### src/rtl/centroid_tracker.sv
// Smooths the per-frame centre-of-mass into a tracked position with lock/loss status.
// A frame is judged present from its included-pixel count; updates happen once the divider has settled.
module centroid_tracker #(
  parameter int DIV_LATENCY = 32,
  parameter int MIN_PIXELS  = 64,
  parameter int LOST_FRAMES = 4,
  parameter int SHIFT       = 2
) (
  input  logic        clk,
  input  logic        reset,
  input  logic [10:0] x,
  input  logic [9:0]  y,
  input  logic        included,
  input  logic [9:0]  xCenter,
  input  logic [9:0]  yCenter,
  output logic [9:0]  xTrack,
  output logic [9:0]  yTrack,
  output logic [10:0] dx,
  output logic [10:0] dy,
  output logic        frameValid,
  output logic        locked,
  output logic        lost
);

  localparam int CW = (DIV_LATENCY > 1) ? $clog2(DIV_LATENCY) : 1;

  typedef enum logic [1:0] {IDLE, WAIT, UPDATE} state_t;

  state_t         state_q, state_d;
  logic [CW-1:0]  cd_q, cd_d;
  logic           fs_cond, fs_cond_q, fs, count_pix, do_update, present;
  logic [19:0]    cnt_q, cnt_d, cnt_l_q, cnt_l_d;
  logic [2:0]     miss_q, miss_d;
  logic [9:0]     trk_q [2];
  logic [9:0]     trk_d [2];
  logic [10:0]    dlt_q [2];
  logic [10:0]    dlt_d [2];
  logic [9:0]     ctr [2];
  logic [9:0]     smooth [2];
  logic           fv_q, fv_d, locked_q, locked_d, lost_q, lost_d;

  // Clearing the registered condition in reset lets a held (0,0) at release still produce an fs.
  assign fs_cond   = (x == 11'd0) && (y == 10'd0);
  assign fs        = fs_cond && !fs_cond_q;
  assign count_pix = included && (x < 11'd1024) && (y < 10'd786);
  assign present   = (cnt_l_q >= 20'(MIN_PIXELS));
  assign ctr[0]    = xCenter;
  assign ctr[1]    = yCenter;

  always_comb begin
    cnt_d   = cnt_q;
    cnt_l_d = cnt_l_q;
    if (fs) begin
      cnt_l_d = cnt_q;
      cnt_d   = {19'd0, count_pix};
    end else if (count_pix && cnt_q != 20'hFFFFF) begin
      cnt_d = cnt_q + 20'd1;
    end
  end

  always_comb begin
    state_d   = state_q;
    cd_d      = cd_q;
    do_update = 1'b0;
    case (state_q)
      IDLE: begin
        if (fs) begin
          state_d = WAIT;
          cd_d    = CW'(DIV_LATENCY - 1);
        end
      end
      WAIT: begin
        if (fs) begin
          cd_d = CW'(DIV_LATENCY - 1);
        end else if (cd_q == '0) begin
          state_d = UPDATE;
        end else begin
          cd_d = cd_q - 1'b1;
        end
      end
      UPDATE: begin
        do_update = 1'b1;
        if (fs) begin
          state_d = WAIT;
          cd_d    = CW'(DIV_LATENCY - 1);
        end else begin
          state_d = IDLE;
        end
      end
      default: state_d = IDLE;
    endcase
  end

  // Exponential smoothing per axis: floor-shifted error, clamped back into the 10-bit range.
  genvar gi;
  generate
    for (gi = 0; gi < 2; gi++) begin : g_axis
      logic signed [11:0] diff, step, sum;
      assign diff = $signed({2'b00, ctr[gi]}) - $signed({2'b00, trk_q[gi]});
      assign step = diff >>> SHIFT;
      assign sum  = $signed({2'b00, trk_q[gi]}) + step;
      assign smooth[gi] = sum[11] ? 10'd0 : ((sum > 12'sd1023) ? 10'd1023 : sum[9:0]);
    end
  endgenerate

  always_comb begin
    trk_d    = trk_q;
    dlt_d    = dlt_q;
    miss_d   = miss_q;
    locked_d = locked_q;
    lost_d   = lost_q;
    fv_d     = 1'b0;
    if (do_update) begin
      fv_d = 1'b1;
      if (present) begin
        miss_d = 3'd0;
        if (!locked_q) begin
          trk_d    = ctr;
          dlt_d[0] = 11'd0;
          dlt_d[1] = 11'd0;
          locked_d = 1'b1;
          lost_d   = 1'b0;
        end else begin
          trk_d    = smooth;
          dlt_d[0] = {1'b0, smooth[0]} - {1'b0, trk_q[0]};
          dlt_d[1] = {1'b0, smooth[1]} - {1'b0, trk_q[1]};
        end
      end else begin
        dlt_d[0] = 11'd0;
        dlt_d[1] = 11'd0;
        miss_d   = (miss_q >= 3'(LOST_FRAMES)) ? 3'(LOST_FRAMES) : miss_q + 3'd1;
        if (miss_d == 3'(LOST_FRAMES)) begin
          locked_d = 1'b0;
          lost_d   = 1'b1;
        end
      end
    end
  end

  always_ff @(posedge clk) begin
    if (reset) begin
      state_q   <= IDLE;
      cd_q      <= '0;
      fs_cond_q <= 1'b0;
      cnt_q     <= 20'd0;
      cnt_l_q   <= 20'd0;
      miss_q    <= 3'd0;
      trk_q[0]  <= 10'd360;
      trk_q[1]  <= 10'd240;
      dlt_q[0]  <= 11'd0;
      dlt_q[1]  <= 11'd0;
      fv_q      <= 1'b0;
      locked_q  <= 1'b0;
      lost_q    <= 1'b1;
    end else begin
      state_q   <= state_d;
      cd_q      <= cd_d;
      fs_cond_q <= fs_cond;
      cnt_q     <= cnt_d;
      cnt_l_q   <= cnt_l_d;
      miss_q    <= miss_d;
      trk_q     <= trk_d;
      dlt_q     <= dlt_d;
      fv_q      <= fv_d;
      locked_q  <= locked_d;
      lost_q    <= lost_d;
    end
  end

  assign xTrack     = trk_q[0];
  assign yTrack     = trk_q[1];
  assign dx         = dlt_q[0];
  assign dy         = dlt_q[1];
  assign frameValid = fv_q;
  assign locked     = locked_q;
  assign lost       = lost_q;

endmodule

### config.mk
export PLATFORM = ihp-sg13g2
export DESIGN_NAME = centroid_tracker
export DESIGN_NICKNAME = d
export VERILOG_FILES = /design/src/rtl/centroid_tracker.sv
export SDC_FILE = /design/constraint.sdc
export NUM_CORES = 1
export LEC_CHECK = 0
export ABC_AREA = 1
export BUFFER_PORTS_ARGS = -buffer_cell sg13g2_buf_2
export CAP_MARGIN = 10
export CORE_MARGIN = 24
export CORE_UTILIZATION = 40
export DETAILED_ROUTE_END_ITERATION = 8
export MAX_ROUTING_LAYER = Metal4
export PLACE_DENSITY_LB_ADDON = 0.15
export SKIP_LAST_GASP = 1
export SYNTH_ARGS = -nofsm -noshare
export SYNTH_HDL_FRONTEND = slang
export SYNTH_SLANG_ARGS = --single-unit
### constraint.sdc
create_clock -name clk -period 2.7 [get_ports clk]
set_clock_uncertainty 0.05 [all_clocks]
set_input_delay 0.54 -clock clk [delete_from_list [all_inputs] [get_ports clk]]
set_output_delay 0.54 -clock clk [all_outputs]
set_load 0.02 [all_outputs]
==> out/qor.csv <==
metric,value,unit
status,"complete, but fails checks",
failing checks,max-fanout violations,
Fillers,1414,
Die Ht,203,µm
Avg WL per Cell,21.3,µm
DIE WIDTH,203,µm
Metal4 routed wirelength,409,µm
final WL,19.8,mm
initial antenna violation count,0,
R2R setup slack,640,ps
Tcrit/Tclk final,78.3,%
"Max FO, Critical Path",3,
Hold WC Path Type,reg2reg,
clk root buf,buf_8,
Layout area overhead,23.4,%
crit path launch type,input port,
arrival time worst endpoint,2250,ps
post-synthesis mux area share,0,%
Detailed Place HPWL,16.1,mm
first-pass GRT wire length,31.6,mm
largest family of logic cells by synthesized area,simple AND/OR/NAND/NOR gates,
row count,40,
f_max,473,MHz
Ports,89,
Netlist cell types,29,
share of the synthesized area in the top cell type,43.9,%
RR Startpoint,xTrack[0],
Required @ worst endpoint,2830,ps
cell count of the worst reg-to-reg path,21,
Hold Worst Slack,237,ps
Metal2 wire length,10.7,mm
share of the synthesized netlist area taken by xor and xnor gates,5.15,%
Antenna Violating Nets Remaining,0,
"Cell Area, Synth",0.00959,mm²
setup bufs post-CTS,0,
WL Metal3,8.73,mm
H-tree depth,4,
list of most frequent post-synthesis cells,"nand2_1, inv_1, dfrbpq_1, nor2_1, a21oi_1",
sequential share of the synthesized area,43.9,%
CTS tree,built,
"Top FF cell, synth",dfrbpq_1,
Final nets,966,
Worst Tran Pin Value,272,ps
worst relative slew slack,89.1,%
Overflow after GRT,0,
share of cells above drive strength 1,14.4,%
DRT iter0 DRCs,247,
pins over their fanout limit,1,
largest area contributor in the netlist,dfrbpq_1,
Layout Cells excl Fill,930,
power per cell area,270,mW/mm²
Cells after Synth,726,
max-slew violations,0,
post-layout min period,2110,ps
kind of critical path,in2reg,
Resize count post-CTS,0,
final setup fails,0,
Worst R2R End,xTrack[8],
CP endpoint kind,flip-flop,
most frequent cell after synthesis,nand2_1,
drt drc,0,
maximum clock path buffer count,2,
TritonCTS Sinks,86,
Worst-path clk slew,30,ps
Crit. Startpoint,yCenter[2],
diode count,0,
setup TNS,0,ps
synth top area cells,"dfrbpq_1, nand2_1, a21oi_1",
via count,4979,
Max Cap Viol,0,
Yosys reg bits,86,
GRT Overall Usage,9.08,%
Mean Syn Cell Area,13.2,µm²
# hold bufs at CTS,0,
num tapcells,0,
cts bufs inserted,17,
first drt pass iteration count,4,
Worst-Skew Late Latency,300,ps
DR vias/cell,5.35,
starting density of the core,41.0,%
Compound-Gate Fraction of Synth Area,12.7,%
Final Hold Fails,0,
simple-gate share of the synthesized area,30.6,%
worst setup path end,yTrack[8],
Design Power,3190,µW
core footprint,0.0234,mm²
Placer Congestion,0.794,
placed cells,903,
number of buffers inserted by port buffering,88,
pin count of the biggest net entering global routing,17,
vias in the first global route,5075,
peak supply drop,10100,µV
RSZ-0062 raised after global routing,false,
synth warn,1,
Die ar.,0.0411,mm²
leakage,0.771,µW
Final Util,50.6,%
==> cell usage in the layout, fill, tap and decap left out, types with 30 or more instances in the layout <==
master      n
nor3_1     30
o21ai_1    51
buf_1      30
nand3_1    42
dfrbpq_1   86
inv_1     101
nor2_1     82
buf_2      88
a21oi_1    68
nand2_1   120
tiehi      86
==> worst min path at each step <==
stage | startpoint | endpoint | cells after the start
final | cnt_q[1] | cnt_q[1] | 2
after global routing | cnt_q[1] | cnt_q[1] | 2
after CTS | cnt_q[1] | cnt_q[1] | 2
after detailed placement | cnt_q[1] | cnt_q[1] | 2
after global placement | cnt_q[1] | cnt_q[1] | 2
after floorplan | cnt_q[1] | cnt_q[1] | 2
==> report_power, final <==
| group | total, µW | switching [µW] | internal [µW] |
|---|---|---|---|
| clock | 1310 | 411 | 898 |
| sequential | 1710 | 0.717 | 1710 |
| combinational | 175 | 107 | 68.0 |
==> critical path, cell delays in order <==
cell and delay, ps:
buf_2 70, xnor2_1 120, nand3_1 150, nand2_2 70, nand2_2 60, nand3_1 80, nand3_1 140, nand3_1 100
nand3_1 130, nand2_2 50, nand2_2 70, nand2_2 60, xnor2_1 160, nand2_2 80, nand2_2 60, nand2_2 70
nand2_2 50, nand2b_1 60, nand3_1 50, nand2b_2 60, nand2_2 30
==> kinds of logic after synthesis <==
logic type                after synthesis
DFF                                    86
other                                   1
xor gates and xnor gates               34
and+or+nand+nor                       354
buffers and inverters                 121
AOI/OAI and AO/OA                     130
==> layout make-up <==
type                       instances  area (µm²)  share of cell area [%]
clock buffer                      17         749                    6.33
timing repair buffer             118        1020                    8.59
tie                               86         624                    5.28
inverter                          95         528                    4.46
sequential                        86        4210                    35.6
clock inverter                    10        54.4                   0.460
multi-input combinational        518        4650                    39.3
==> state kept, by name, indices dropped and copies added (netlist names) <==
| name | flops |
|---|---|
| fs_cond_q | 1 |
| miss_q | 3 |
| frameValid | 1 |
| cnt_l_q | 14 |
| cnt_q | 20 |
| cd_q | 5 |
| xTrack | 10 |
| yTrack | 10 |
| locked | 1 |
| dx | 9 |
| lost | 1 |
| dy | 9 |
| state_q | 2 |
==> through the flow <==
stage                     cell area [µm²]  setup WS, ps
after global placement              11000           349
after CTS                           11800           593
after detailed placement            11000           289
after floorplan                     10200           629
after global routing                11800           411
final                               11800           587
==> per-layer routing <==
layer	GRT usage, %	part of all wire [%]	vias up
Metal5	-	0	-
Metal4	0	2.1	0
Metal1	-	-	2722
Metal3	10.5	44	66
Metal2	16.3	54	2191
(Power assumes the default switching activity.)
